### src/rtl/ram_arb_pkg.sv
// Shared types for the RAM port arbiter: read-owner codes
// and the grant encoding used by the winner-select logic.
package ram_arb_pkg;

  localparam logic [1:0] OWNER_NONE = 2'd0;
  localparam logic [1:0] OWNER_A    = 2'd1;
  localparam logic [1:0] OWNER_B    = 2'd2;

  typedef enum logic [1:0] {
    GNT_NONE = 2'd0,
    GNT_A    = 2'd1,
    GNT_B    = 2'd2
  } grant_t;

endpackage

### src/rtl/ram_port_arbiter_if.sv
// One requester port of the RAM arbiter.
// master: req/we/addr/wdata out, ready/rvalid/rdata in; slave: mirror.
interface ram_port_arbiter_if #(
  parameter int DATA_WIDTH = 16,
  parameter int ADDR_SPACE = 16
);

  logic                  req;
  logic                  we;
  logic [ADDR_SPACE-1:0] addr;
  logic [DATA_WIDTH-1:0] wdata;
  logic                  ready;
  logic                  rvalid;
  logic [DATA_WIDTH-1:0] rdata;

  modport master (
    output req, we, addr, wdata,
    input  ready, rvalid, rdata
  );

  modport slave (
    input  req, we, addr, wdata,
    output ready, rvalid, rdata
  );

endinterface

### src/rtl/ram_arb_grant.sv
// Combinational winner select: a_req, b_req, last_grant, starve -> gnt.
// Macro ARB_ROUND_ROBIN_EN selects round-robin; default is B-priority.
module ram_arb_grant
  import ram_arb_pkg::*;
(
  input  logic   a_req,
  input  logic   b_req,
  input  grant_t last_grant,
  input  logic   starve,
  output grant_t gnt
);

  logic a_wins;

`ifdef ARB_ROUND_ROBIN_EN
  logic unused_starve;
  assign unused_starve = starve;
  assign a_wins = (last_grant != GNT_A);
`else
  logic [1:0] unused_last;
  assign unused_last = last_grant;
  assign a_wins = starve;
`endif

  always_comb begin
    gnt = GNT_NONE;
    unique case (1'b1)
      (a_req && !b_req): gnt = GNT_A;
      (!a_req && b_req): gnt = GNT_B;
      (a_req && b_req):  gnt = a_wins ? GNT_A : GNT_B;
      default:           gnt = GNT_NONE;
    endcase
  end

endmodule

### src/rtl/ram_port_arbiter.sv
// Two-port front end for a 1-cycle single-port RAM (A=fetch, B=LSU).
// Ports: clock, reset, a/b (slave), ram_address/data/wren, ram_q. Macro: ARB_ROUND_ROBIN_EN.
module ram_port_arbiter
  import ram_arb_pkg::*;
#(
  parameter int DATA_WIDTH = 16,
  parameter int ADDR_SPACE = 16,
  parameter int MAX_WAIT   = 4
) (
  input  logic                  clock,
  input  logic                  reset,
  ram_port_arbiter_if.slave     a,
  ram_port_arbiter_if.slave     b,
  output logic [ADDR_SPACE-1:0] ram_address,
  output logic [DATA_WIDTH-1:0] ram_data,
  output logic                  ram_wren,
  input  logic [DATA_WIDTH-1:0] ram_q
);

  grant_t                gnt_raw;
  grant_t                gnt;
  grant_t                last_grant;
  logic [1:0]            rd_owner;
  logic [3:0]            wait_cnt;
  logic [ADDR_SPACE-1:0] addr_q;
  logic                  starve;

  ram_arb_grant u_grant (
    .a_req      (a.req),
    .b_req      (b.req),
    .last_grant (last_grant),
    .starve     (starve),
    .gnt        (gnt_raw)
  );

  assign gnt     = reset ? GNT_NONE : gnt_raw;
  assign a.ready = (gnt == GNT_A);
  assign b.ready = (gnt == GNT_B);

  // Address falls back to the last granted one when idle.
  always_comb begin
    ram_address = addr_q;
    ram_data    = '0;
    ram_wren    = 1'b0;
    unique case (1'b1)
      a.ready: begin
        ram_address = a.addr;
        ram_data    = a.wdata;
        ram_wren    = a.we;
      end
      b.ready: begin
        ram_address = b.addr;
        ram_data    = b.wdata;
        ram_wren    = b.we;
      end
      default: ;
    endcase
  end

  always_ff @(posedge clock) begin
    if (reset) begin
      addr_q     <= '0;
      rd_owner   <= OWNER_NONE;
      last_grant <= GNT_B;
    end else begin
      if (gnt != GNT_NONE) begin
        addr_q     <= ram_address;
        last_grant <= gnt;
      end
      rd_owner <= OWNER_NONE;
      if (a.ready && !a.we) rd_owner <= OWNER_A;
      if (b.ready && !b.we) rd_owner <= OWNER_B;
    end
  end

  // A read accepted just before reset must not surface.
  assign a.rvalid = (rd_owner == OWNER_A) && !reset;
  assign b.rvalid = (rd_owner == OWNER_B) && !reset;
  assign a.rdata  = ram_q;
  assign b.rdata  = ram_q;

`ifdef ARB_ROUND_ROBIN_EN
  logic unused_rr;
  assign starve    = 1'b0;
  assign wait_cnt  = 4'd0;
  assign unused_rr = ^{wait_cnt, 4'(MAX_WAIT)};
`else
  localparam logic [3:0] WAIT_LIM = 4'(MAX_WAIT);

  assign starve = (wait_cnt == WAIT_LIM);

  always_ff @(posedge clock) begin
    if (reset) begin
      wait_cnt <= '0;
    end else if (!a.req || a.ready) begin
      wait_cnt <= '0;
    end else if (!starve) begin
      wait_cnt <= wait_cnt + 4'd1;
    end
  end
`endif

endmodule

### src/flat_wrapper.sv
// flat-port wrapper written by rule: the top's interface ports become plain ports
module ram_port_arbiter_flat import ram_arb_pkg::*;
#(
  parameter int DATA_WIDTH = 16,
  parameter int ADDR_SPACE = 16,
  parameter int MAX_WAIT   = 4
)
  (clock, reset, ram_address, ram_data, ram_wren, ram_q, a_req, a_we, a_addr, a_wdata, a_ready, a_rvalid, a_rdata, b_req, b_we, b_addr, b_wdata, b_ready, b_rvalid, b_rdata);
  ram_port_arbiter_if #(.DATA_WIDTH(DATA_WIDTH), .ADDR_SPACE(ADDR_SPACE)) a_i ();
  ram_port_arbiter_if #(.DATA_WIDTH(DATA_WIDTH), .ADDR_SPACE(ADDR_SPACE)) b_i ();
  input  logic clock;
  input  logic reset;
  output logic [ADDR_SPACE-1:0] ram_address;
  output logic [DATA_WIDTH-1:0] ram_data;
  output logic ram_wren;
  input  logic [DATA_WIDTH-1:0] ram_q;
  input wire logic [$bits(a_i.req)-1:0] a_req;
  input wire logic [$bits(a_i.we)-1:0] a_we;
  input wire logic [$bits(a_i.addr)-1:0] a_addr;
  input wire logic [$bits(a_i.wdata)-1:0] a_wdata;
  output wire logic [$bits(a_i.ready)-1:0] a_ready;
  output wire logic [$bits(a_i.rvalid)-1:0] a_rvalid;
  output wire logic [$bits(a_i.rdata)-1:0] a_rdata;
  input wire logic [$bits(b_i.req)-1:0] b_req;
  input wire logic [$bits(b_i.we)-1:0] b_we;
  input wire logic [$bits(b_i.addr)-1:0] b_addr;
  input wire logic [$bits(b_i.wdata)-1:0] b_wdata;
  output wire logic [$bits(b_i.ready)-1:0] b_ready;
  output wire logic [$bits(b_i.rvalid)-1:0] b_rvalid;
  output wire logic [$bits(b_i.rdata)-1:0] b_rdata;
  assign a_i.req = a_req;
  assign a_i.we = a_we;
  assign a_i.addr = a_addr;
  assign a_i.wdata = a_wdata;
  assign a_ready = a_i.ready;
  assign a_rvalid = a_i.rvalid;
  assign a_rdata = a_i.rdata;
  assign b_i.req = b_req;
  assign b_i.we = b_we;
  assign b_i.addr = b_addr;
  assign b_i.wdata = b_wdata;
  assign b_ready = b_i.ready;
  assign b_rvalid = b_i.rvalid;
  assign b_rdata = b_i.rdata;
  ram_port_arbiter #(.DATA_WIDTH(DATA_WIDTH), .ADDR_SPACE(ADDR_SPACE), .MAX_WAIT(MAX_WAIT)) u_core (.clock(clock), .reset(reset), .a(a_i), .b(b_i), .ram_address(ram_address), .ram_data(ram_data), .ram_wren(ram_wren), .ram_q(ram_q));
endmodule
### config.mk
export PLATFORM = asap7
export DESIGN_NAME = ram_port_arbiter_flat
export DESIGN_NICKNAME = d
export VERILOG_FILES = /design/src/rtl/ram_arb_pkg.sv /design/src/rtl/ram_port_arbiter_if.sv /design/src/rtl/ram_arb_grant.sv /design/src/rtl/ram_port_arbiter.sv /design/src/flat_wrapper.sv
export SDC_FILE = /design/constraint.sdc
export NUM_CORES = 1
export LEC_CHECK = 0
export ABC_CLOCK_PERIOD_IN_PS = 943
export BUFFER_PORTS_ARGS = -buffer_cell BUFx2_ASAP7_75t_R
export CAP_MARGIN = 10
export CORE_MARGIN = 2.5
export CORE_UTILIZATION = 44
export CORNER = WC
export CTS_BUF_LIST = BUFx4_ASAP7_75t_R BUFx8_ASAP7_75t_R
export DETAILED_ROUTE_END_ITERATION = 10
export PLACE_DENSITY = 0.95
export SLEW_MARGIN = 20
export SYNTH_ARGS = -nofsm -noshare
export SYNTH_HDL_FRONTEND = slang
export SYNTH_SLANG_ARGS = --single-unit
export TNS_END_PERCENT = 30
### constraint.sdc
# times in ps, capacitances in fF
create_clock -name clock -period 943 [get_ports clock]
set_input_delay 188.6 -clock clock [delete_from_list [all_inputs] [get_ports clock]]
set_output_delay 188.6 -clock clock [all_outputs]
set_load 10 [all_outputs]
==> results of run 1 <==
layout by cell type, fill, tap and decap left out, drive strengths merged:
cell / n
NAND2: 12
XOR2: 2
OAI21: 2
AND4: 1
DFFHQN: 22
INV: 25
AND2: 6
AO22: 26
OA211: 15
AND3: 4
NOR2: 1
AO32: 1
BUF: 115
AOI211: 1
OR3: 3
AO222: 6
OA21: 3
AO21: 9
OA31: 1
through the flow:
| step | power (mW) | worst slack, ps | util | hold WS [ps] |
|---|---|---|---|---|
| detailed placement | 0.0498 | 179 | 0.575 | 114 |
| CTS | 0.0609 | 171 | 0.583 | 115 |
| finish | 0.0605 | 171 | 0.589 | 115 |
| floorplan | 0.0514 | 195 | - | 108 |
| global route | 0.0624 | 149 | 0.589 | 118 |
| global placement | 0.0496 | 192 | 0.575 | 111 |
metal layers:
metal	vias to the layer above	global-route usage
M7	-	0
M6	0	0.00369
M5	18	0.0429
M4	84	0.0681
M3	157	0.0855
M2	889	0.0832
M1	760	-
cells by family (layout without fill, tap and decap cells):
logic type	Yosys count	after routing	share of synthesized area
DFF	22	22	0.284
AOI/OAI and AO/OA	64	64	0.356
buffers and inverters	83	140	0.241
and+or+nand+nor	27	27	0.105
xor gates and xnor gates	2	2	0.0142
power groups by stage:
| stage | clock [mW] | combinational (mW) | sequential, mW |
|---|---|---|---|
| finish | 0.0116 | 0.0253 | 0.0236 |
| global route | 0.0125 | 0.0263 | 0.0236 |
| global placement | 0 | 0.0251 | 0.0244 |
| detailed placement | 0 | 0.0253 | 0.0245 |
| CTS | 0.0119 | 0.0254 | 0.0236 |
| floorplan | 0 | 0.0270 | 0.0244 |
worst max path at each step:
| stage | start | end | slack [ps] |
|---|---|---|---|
| after floorplan | reset | ram_data[10] | 195 |
| after detailed placement | reset | ram_data[12] | 179 |
| final | u_core.wait_cnt[2]$_SDFFE_PP0N_ | ram_address[12] | 171 |
| after CTS | u_core.wait_cnt[2]$_SDFFE_PP0N_ | ram_address[9] | 171 |
| after global routing | u_core.wait_cnt[0]$_SDFFE_PP0N_ | ram_address[4] | 149 |
| after global placement | reset | ram_wren | 192 |
final cells by class:
| cell class | count | area, sq um |
|---|---|---|
| fillers | 268 | 19.8 |
| clock inverters | 1 | 0.0729 |
| well taps | 50 | 1.46 |
| repair buffers | 112 | 8.28 |
| multi-input cells | 93 | 10.7 |
| flip-flops and latches | 22 | 6.42 |
| inverters | 24 | 1.05 |
| clock buffers | 3 | 0.306 |
critical path: stages (launching register included):
cell and delay [ps]:
DFFHQNx1 106, INVx1 22, AND4x1 56, AOI211x1 75
BUFx2 93, AO22x1 61, AO21x1 36, BUFx2 55
flip-flops by register name, indices dropped and copies added (netlist names):
| signal | flops |
|---|---|
| u_core.rd_owner | 2 |
| u_core.addr_q | 16 |
| u_core.wait_cnt | 4 |
==> summary by stage, run 1 <==
Run status
The run finished with clean final reports.

Detailed routing
The final route contains 1,908 vias. The number of design-rule violations left by the first detailed-router iteration is 65. In the routed design, unresolved DRC markers number 0. After detailed routing, the number of vias per cell comes to roughly 6.3. Wire segments on M3 add up to 252 um in the final route. The detailed-route wire length is about 700 um. The count of nets left with antenna violations once routing finished came out at 0. The wire length on M2 is between 150 and 200 um.

Routed signal wires occupy layers up through M6. After detailed routing, the M4 layer carries 155 um of wire. After detailed routing, the average wire length per cell comes to about 2.3 um. The total iterations of the first detailed-routing run is 4.

Hold path
The endpoint of the worst hold path is u_core.addr_q[10]$_SDFFE_PP0P_. The worst min-delay path class is flop to flop. The startpoint identified for the worst hold timing path is u_core.addr_q[10]$_SDFFE_PP0P_. The worst hold path stage count is 2.

Die
The height of the die is about 12 um. The die covers ~150 sq um. The horizontal die dimension is 12.2 um. The area of the placeable core is 48.1 sq um. After floorplanning, the core was divided into 25 placement rows.

The initial core utilization is 0.470. The number of primary I/O pins is roughly 160.

GRT
Entering global routing, the biggest net connects 29 pins. The first global-routing pass estimated approximately 1.0 mm of wire. The number of global-route vias before repair is approximately 1,800. After global routing the overflow that remains totals 0.

The global-route usage over all layers is 0.0554.

Logic synthesis
The share of synthesized area in the top cell type comes to 0.284. The net count after synthesis is between 200 and 300. The netlist area before placement is around 23 sq um. The total of warnings raised by yosys is 1.

The synthesized design contains 22 register bits. The fraction of the yosys area taken by sequential cells is 0.284. The most used flip-flop cell after synthesis is DFFHQNx1. The cell count after synthesis came out at between 150 and 200. After synthesis, the cell types taking the most area are DFFHQNx1 (28%), BUFx2 (17%), AO22x1 (15%), OA211x2 (7.7%), AO222x2 (4.6%). The dominant cell by count in the synthesized netlist is BUFx2. For this run, asynchronously set or reset flops after synthesis account for 0. Synthesis instantiated 20 different standard cells from the library. The average instance area after synthesis is roughly 0.11 sq um.

By count the netlist is led by BUFx2 (52), AO22x1 (26), INVx1 (24), DFFHQNx1 (22), OA211x2 (15). The library cell with the largest summed area after synthesis is DFFHQNx1.

Finish
The repair_antennas step left the layout with diodes totalling 0. After routing the design area is roughly 28 sq um. Relative to the synthesized area, the layout overhead comes to 25.3%.

The number of standard cells in the final layout excluding fillers is approximately 300. For this run, the post-layout net count is around 340. Of the cells placed in the final design, the portion with a size suffix greater than 1 is 0.584.

Clocking
The maximum buffer depth of the clock tree is 2. The total clock buffers created by CTS is 3. The clock-pin transition on the worst setup and hold timing paths is approximately 37 ps. The number of sinks driven by the clock tree is 22. The hold-fix buffer count after cts is 0. The depth of the CTS H-tree is 1. The TritonCTS clock tree is built. Once the clock tree was built, the resizer swapped 0 gates to a different size. The count of buffers added by post-CTS timing repair for setup is 0.

For the worst-skew pair, the clock arrives at the later sink with an insertion delay of ~76 ps. The clock root buffer master is BUFx4.

Pwr
The static leakage is ~340 nW. The combinational power share is 0.419. The net switching component of the power is around 0.023 mW. The cell-internal power is ~0.037 mW. The power density normalized to cell area is 2140 nW/um^2. The switching part of the total power is 0.381. The proportion of power drawn by the clock network is 0.192. The peak supply drop is 563 uV. The share of total power dissipated in sequential elements is 0.390.

Timing
Setup repair after global routing left no endpoint under its margin. Measured against its own limit, the worst slew margin works out to 0.333. Clock skew on the completed layout was measured at roughly 4.2 ps. The transition time at the pin with the least slew margin is approximately 210 ps. The sum of negative setup slack is 0 ps. The count of final hold-check violations was 0. The part of the cycle the worst path needs is 0.819. The highest achievable clock rate is around 1.3 GHz.

The number of max-slew violations in the final report was 0. Setup violations remaining at the end of the flow were counted as 0. The clock period could shrink to 772 ps.

Setup path
The startpoint identified for the worst register-to-register timing path is u_core.wait_cnt[2]$_SDFFE_PP0N_. The critical path data required time is 754 ps. The worst setup path is captured at a primary output. The maximum fanout count along the critical path is 28. The critical path data arrival time is a little under 600 ps. The worst setup path is of the flop to primary output kind. The launching element type of the critical path is a flop. The number of cells on the worst reg-to-reg path is 6. Across all register-to-register paths, the minimum setup slack is around 470 ps.

The worst register-to-register path ends at u_core.addr_q[12]$_SDFFE_PP0P_.

Place
The cell count after placement is between 200 and 300. The last weighted congestion value of the routability-driven placer is just over 0.5. Port buffering added approximately 110 buffers.

The post-detailed-placement half-perimeter wirelength is around 600 um. The cell area after placement is 27.7 sq um.

Run
The tool flagged a number of max-cap violations equal to 0.
Power figures use the tool's default switching activity.
==> run 2, diff against run 1 <==
--- a/config.mk
+++ b/config.mk
@@ -5,15 +5,15 @@
 export SDC_FILE = /design/constraint.sdc
 export NUM_CORES = 1
 export LEC_CHECK = 0
-export ABC_CLOCK_PERIOD_IN_PS = 943
+export ABC_CLOCK_PERIOD_IN_PS = 626
 export BUFFER_PORTS_ARGS = -buffer_cell BUFx2_ASAP7_75t_R
 export CAP_MARGIN = 10
 export CORE_MARGIN = 2.5
-export CORE_UTILIZATION = 44
+export CORE_UTILIZATION = 37
 export CORNER = WC
 export CTS_BUF_LIST = BUFx4_ASAP7_75t_R BUFx8_ASAP7_75t_R
 export DETAILED_ROUTE_END_ITERATION = 10
-export PLACE_DENSITY = 0.95
+export PLACE_DENSITY = 0.9
 export SLEW_MARGIN = 20
 export SYNTH_ARGS = -nofsm -noshare
 export SYNTH_HDL_FRONTEND = slang
==> constraint.sdc (replaced) <==
# times in ps, capacitances in fF
create_clock -name clock -period 626 [get_ports clock]
set_input_delay 125.2 -clock clock [delete_from_list [all_inputs] [get_ports clock]]
set_output_delay 125.2 -clock clock [all_outputs]
set_load 10 [all_outputs]
==> run 2 against run 1 <==
Sequential power grew 50%. Cell area grew 2.4%. Sequential cell count is the same. Critical path type unchanged. Largest cell class unchanged. Largest power group unchanged.
==> summary by stage, run 2 (same netlist as run 1, synthesis figures left out) <==
Clocking
Clock tree synthesis inserted a total of 3 buffers. The insertion delay of the later-clocked pin in the worst-skew pair is roughly 74 ps. In this run the number of H-tree levels came out at 1. The clock-pin transition on the worst setup and hold timing paths is approximately 34 ps. The root buffer cell chosen for the clock tree is BUFx4. The maximum buffer depth of the clock tree is 2.

The number of sinks driven by the clock tree is 22. TritonCTS built the clock tree. The hold-fix buffer count after cts is 0.

Detailed routing
In this run the remaining antenna-violating nets after routing total 0. In the routed design, unresolved DRC markers number 0. The total via count in the routed design is about 2,000. The via-per-instance ratio is ~6.3. The amount of wire on M4 after detailed routing is between 150 and 200 um. The wire length on M2 is roughly 200 um. Dividing the detail-routed wire length by the instance count gives around 2.3 um. The pre-antenna-repair detailed-routing pass consisted of 2 iterations. The number of design-rule violations left by the first detailed-router iteration is 38. The detailed-route wire length is 730 um. The M3 wire length is 276 um.

Die
The total area inside the core boundary comes to a little under 60 sq um. The total number of placement rows is 28. The die covers about 160 sq um. The height of the die is around 13 um. The initial core utilization is 0.385.

During I/O placement, the number of pins put on the boundary was between 150 and 200. The floorplan step set the die width to ~13 um.

Finish
Counting flops per register, the top entry is u_core.addr_q. The largest registers in the layout are u_core.addr_q x16, u_core.wait_cnt x4, u_core.rd_owner x2. The number of antenna diodes in the final layout is 0. The leading cell type in the layout, fill and taps excluded is BUFx2. The number of inserted filler cells in the final layout is 326. The area taken by flip-flops and latches is approximately 6.4 sq um. In the layout the commonest cells are BUFx2 (113), AO22x1 (26), INVx1 (24).

Once layout is complete, the utilization of the core stands at 0.493. The share of layout cells above drive strength 1 is 0.596. The layout net count is 348. The number of standard cells in the final layout excluding fillers is 316. The multi-input combinational cells in the finished layout cover a total of around 11 sq um. The flip-flop count of the largest register after layout is 16. Compared with the post-synthesis result, the final layout area differs by 28.2%.

Setup path
Data on the critical path arrives at its endpoint at 485 ps. The launching element type of the critical path is a flop. The number of cells on the worst reg-to-reg path is 6.

The startpoint identified for the worst register-to-register timing path is u_core.wait_cnt[0]$_SDFFE_PP0N_. The maximum fanout count along the critical path is 28. The worst-case register-to-register setup slack is 244 ps. The endpoint identified for the worst register-to-register timing path is u_core.addr_q[1]$_SDFFE_PP0P_.

The critical path data required time is 501 ps. The standard cell with the maximum stage delay on the critical path is DFFHQNx1. The signal on the critical path passes through AND4x1 > AOI211x1 > BUFx3 > AO22x1 > AO21x1 > BUFx2. The critical path is of the flop to primary output type. For this run, the slowest stage of the critical path takes between 100 and 150 ps. STA classifies the critical path endpoint as a primary output.

Place
The cell count after placement is approximately 310. After legalization and detailed placement, the total HPWL measured 615 um. At the placement stage, the worst setup path has a slack of roughly 37 ps. The last weighted congestion value of the routability-driven placer is 0.495.

The number of port buffers is around 110.

Timing
Measured against its own limit, the worst slew margin works out to 0.668. The smallest setup slack after layout is about 15 ps. For the pin with the worst max-slew slack, the measured transition is roughly 110 ps.

The worst hold margin is 84.9 ps. For this run, the top clock speed supported by timing is between 1.5 and 2 GHz. The shortest clock period the worst path allows after layout is slightly above 600 ps. The count of endpoints failing setup in the final report is 0. The worst clock skew on the final layout is 3.60 ps. In the finished design, the share of the clock period the worst path needs comes to 0.975. The count of final hold-check violations came to 0. The number of max-slew violations in the final report is 0.

Pwr
After layout, the design draws a total of about 0.09 mW. The power density normalized to cell area is 3100 nW/um^2. The worst-case IR drop observed on VDD is ~1100 uV. The analysis attributes to cell leakage a power of roughly 350 nW.

Hold path
The critical hold path startpoint is a_we. The path with the worst hold slack has its endpoint at u_core.rd_owner[0]$_SDFF_PP0_. The worst min-delay path class is input port to flop.

The worst hold path stage count is 3.

GRT
The first global-routing pass estimated slightly above 1 mm of wire. Entering global routing, the biggest net connects 29 pins. The number of global-route vias before repair is around 2,000. For this run the aggregate overflow at the end of global routing stands at 0. The global-route usage over all layers is 0.0508.

Run
The max capacitance violation total is 0.

Run status
The flow ran to the end, and the final reports show no timing, DRC or antenna violations.
==> run 2: repair_timing <==
action,in CTS,in global routing
setup buffers,4,3
gates resized for setup,1,0
endpoints found under the setup margin,24,8
pin swaps,0,0
==> run 2: worst max path at each step <==
stage	startpoint	to	slack, ps	depth (start not counted)
CTS	u_core.wait_cnt[1]$_SDFFE_PP0N_	ram_address[0]	9	6
detailed placement	reset	ram_data[7]	37	7
floorplan	reset	ram_data[10]	5	7
global route	u_core.wait_cnt[1]$_SDFFE_PP0N_	ram_address[0]	-1	6
global placement	reset	ram_data[10]	49	7
finish	u_core.wait_cnt[1]$_SDFFE_PP0N_	ram_address[12]	15	6
==> run 2: layout make-up <==
| class | instances | share of cell area |
|---|---|---|
| multi-input cells | 93 | 0.373 |
| inverters | 24 | 0.0362 |
| well taps | 56 | 0.0563 |
| flip-flops and latches | 22 | 0.221 |
| clock buffers | 3 | 0.0106 |
| repair buffers | 118 | 0.303 |
==> run 2: routing by layer <==
metal	global-route usage	part of all wire	vias to the layer above
M1	-	-	771
M2	0.0752	0.27	936
M3	0.0853	0.38	168
M4	0.0576	0.21	88
M5	0.0362	0.13	15
M6	0.00225	0.0041	0
M7	0	0	-
==> run 2: worst max-delay path: cells and delay by family, from the launching register on <==
kind | cells | cell delay (ps)
compound gates | 3 | 126
buf+inv | 2 | 115
flops | 1 | 103
simple gates | 1 | 62
==> run 2: power by group <==
part	internal (mW)	total, mW	switching (mW)	leakage [nW]
Sequential	0.0345	0.0355	0.000900	58.6
Clock	0.00681	0.0160	0.00916	4.95
Combinational	0.0143	0.0386	0.0240	285
==> run 2: metrics by stage <==
step	setup TNS, ps	area, sq um
after global placement	0	28.1
final	0	29.0
after global routing	-1.85	29.0
after detailed placement	0	28.1
after floorplan	0	22.6
after CTS	0	28.8
==> run 3, diff against run 2 <==
--- a/config.mk
+++ b/config.mk
@@ -8,6 +8,7 @@
 export ABC_CLOCK_PERIOD_IN_PS = 626
 export BUFFER_PORTS_ARGS = -buffer_cell BUFx2_ASAP7_75t_R
 export CAP_MARGIN = 10
+export CORE_ASPECT_RATIO = 0.75
 export CORE_MARGIN = 2.5
 export CORE_UTILIZATION = 37
 export CORNER = WC
==> run 3 against run 2 <==
Final cell count decreased by 3.2%. Die area grew 0.50%. Worst setup slack improved by 1.4 ps. Cell area decreased by 1.5%. Sequential power about the same. Via count fell by 0.25%.
==> summary by stage, run 3 (same netlist as run 1, synthesis figures left out) <==
Run
Across the run, the number of max-cap violations was 0.

Hold path
The critical hold path startpoint is a_we. Along the worst hold path, the cell count comes to 3. The worst min-delay path class is input port to flop. The endpoint of the worst hold path is u_core.rd_owner[0]$_SDFF_PP0_.

Place
The post-detailed-placement half-perimeter wirelength is 612 um. The worst slack at placement is about 53 ps. The number of port buffers is about 110.

At the end of routability-driven placement, the weighted congestion stood at about 0.54. Including well taps, the total number of placed cells is 301.

Die
After floorplanning, the core was divided into 24 placement rows. The die is about 12 um tall. The total area inside the core boundary comes to slightly below 60 sq um. The die covers roughly 170 sq um.

Pin placement for this block handled around 160 I/O pins. In this run the horizontal extent of the chip is roughly 14 um. The initial core utilization is 0.389.

Finish
The area growth from synthesis to layout is 26.4%. In the final layout, the registers with the most flip-flops are u_core.addr_q x16, u_core.wait_cnt x4, u_core.rd_owner x2. The register with the most flip-flops in the layout has 16 of them. The largest register by flop count is u_core.addr_q. Registers take 6.42 sq um. Of the cells placed in the final design, the portion with a size suffix greater than 1 is 0.589. For this run, the number of standard cells in the final layout without fillers is slightly above 300. The final layout contains 346 nets. The library cells used most frequently in the layout, excluding fill and tap cells, are BUFx2 (106), AO22x1 (26), INVx1 (24). The leading cell type in the layout, fill and taps excluded is BUFx2. The number of antenna cells inserted is 0. The number of inserted filler cells in the final layout is a little under 300.

In the final layout, the multi-input gates occupy 10.7 sq um.

Timing
For the final database, setup skew stands at ~4.4 ps. The worst path meets setup with ~17 ps of slack. The part of the cycle the worst path needs is 0.973. The shortest clock period the worst path allows after layout is about 600 ps.

The highest achievable clock rate is 1.64 GHz. For the final routed database, the setup TNS stands at 0 ps. The transition time at the pin with the least slew margin is roughly 140 ps. Setup violations remaining at the end of the flow were counted as 0.

The number of max-slew violations in the final report came to 0. The worst hold margin is between 80 and 90 ps. The tightest slew margin relative to the limit is 0.562. Setup repair after global routing left no endpoint under its margin. The count of final hold-check violations is 0.

Setup path
The critical path in this run is classified as flop to primary output. The nature of the critical path endpoint is a primary output. The cell family contributing the most delay on the critical path is buffers and inverters. The source of the worst register-to-register timing path is u_core.wait_cnt[0]$_SDFFE_PP0N_. In this run the register-to-register setup slack is approximately 220 ps. The critical path data required time is ~500 ps. In this design, the stage delay of the slowest critical-path cell is between 80 and 90 ps. The worst setup path is launched from a flop.

The terminus of the critical flop-to-flop path is u_core.addr_q[5]$_SDFFE_PP0P_. The most numerous cell type found on the critical path is BUFx2. The count of buffering cells on the critical path with inverters included is 3.

The standard cell with the maximum stage delay on the critical path is DFFHQNx1. Of all nets on the critical path, the largest fanout is 23. The cell count along the critical path is 7. Measured in cells, the most critical reg-to-reg path has a length of 7. The critical path data arrival time is between 400 and 500 ps.

Traced cell by cell, the critical path runs through BUFx2 > NAND2x1 > OA31x2 > NOR2x1 > BUFx3 > AO222x2 > BUFx2.

Pwr
Power spread over the standard cell area amounts to 3160 nW/um^2. The cell-internal power is around 0.056 mW. IR analysis of the VDD net gives a maximum drop of 969 uV. The net switching component of the power is 0.0339 mW. The share of total power dissipated in combinational logic is 0.431. The switching part of the total power is 0.376. The register share of total power is 0.393.

Of the total power, the clock network draws 0.176. The static leakage is ~340 nW.

GRT
The first-pass GRT wire length is around 1.0 mm. The global-route usage over all layers is 0.0500. The pin count of the biggest net entering global routing is 31. The aggregate global routing overflow is 0. The number of global-route vias before repair was between 1,500 and 2,000.

Detailed routing
For this block, the via count after detailed routing is approximately 2,000. The wire length on M2 is between 200 and 250 um. After detailed routing, the number of vias per cell comes to 6.45. The amount of wire on M4 after detailed routing is 191 um. The detailed-route wire length is between 700 and 800 um. The M3 wire length is approximately 250 um. The total iterations of the first detailed-routing run is 4. Routed signal wires occupy layers up through M6. The post-route antenna net violation count is 0. The routed wirelength normalized by instance count is roughly 2.3 um. For this run, design rule violations remaining after detail routing come to 0.

The number of design-rule violations left by the first detailed-router iteration is 38.

Clocking
The total clock buffers created by CTS is 3. In this run the number of H-tree levels came out at 1. The maximum buffer depth of the clock tree is 2. Clock tree synthesis selected as its root buffer the cell BUFx4. The hold-fix buffer count after cts is 0. The clock-pin transition on the worst setup and hold timing paths is between 30 and 40 ps. TritonCTS built the clock tree. The clock net in this run drives a total of 22 sinks. The later pin in the worst-skew pair is clocked with a latency of about 74 ps.

Run status
The run finished with clean final reports.
-- run 3: cell count changes in the layout (fill, tap and decap cells not counted) --
cell,previous run,this run
BUFx2,113,106
BUFx6f,2,1
NOR2x2,1,0
BUFx3,3,9
NOR2x1,0,1
-- run 3: area by class of cell --
cell class	instances	share of cell area
clock buffers	3	0.0107
well taps	48	0.0490
inverters	24	0.0367
flip-flops and latches	22	0.224
repair buffers	116	0.303
multi-input cells	93	0.376
-- run 3: through the flow --
step / cell area, sq um / utilization / total power, mW
after floorplan: 22.6 / - / 0.0772
after global placement: 28.0 / 0.482 / 0.0750
after detailed placement: 28.0 / 0.482 / 0.0753
after CTS: 28.5 / 0.490 / 0.0909
after global routing: 28.6 / 0.492 / 0.0933
final: 28.6 / 0.492 / 0.0903
-- run 3: worst max-delay path by stage --
stage	end	from	slack, ps
floorplan	ram_data[10]	reset	5
global placement	ram_address[11]	u_core.wait_cnt[2]$_SDFFE_PP0N_	61
detailed placement	ram_address[6]	reset	53
CTS	ram_address[11]	u_core.wait_cnt[0]$_SDFFE_PP0N_	4
global route	ram_address[11]	u_core.wait_cnt[1]$_SDFFE_PP0N_	0.4
finish	ram_address[10]	u_core.wait_cnt[0]$_SDFFE_PP0N_	17
-- run 3: layer usage --
layer / global-route usage / vias up
M1: - / 767
M2: 0.0767 / 945
M3: 0.0775 / 177
M4: 0.0736 / 60
M5: 0.0231 / 24
M6: 0.00335 / 0
M7: 0 / -
-- run 3: worst reg2reg max path: stages, from the launching register on --
cell	delay, ps
DFFHQNx1	84
BUFx2	47
NAND2x1	23
OA31x2	47
NOR2x1	22
BUFx3	50
AO222x2	75
OA211x2	55
-- run 3: power groups by stage --
stage	Sequential, mW	Combinational (mW)	Clock [mW]
after floorplan	0.0367	0.0405	0
after global placement	0.0367	0.0383	0
after detailed placement	0.0367	0.0386	0
after CTS	0.0355	0.0388	0.0166
after global routing	0.0355	0.0403	0.0175
final	0.0355	0.0389	0.0159
-- run 3: what timing repair did --
item / CTS / global route
setup buffers: 2 / 0
setup endpoints to repair: 11 / 9
hold endpoints to repair: 0 / 0
resized for setup: 1 / 7
pin swaps: 1 / 0
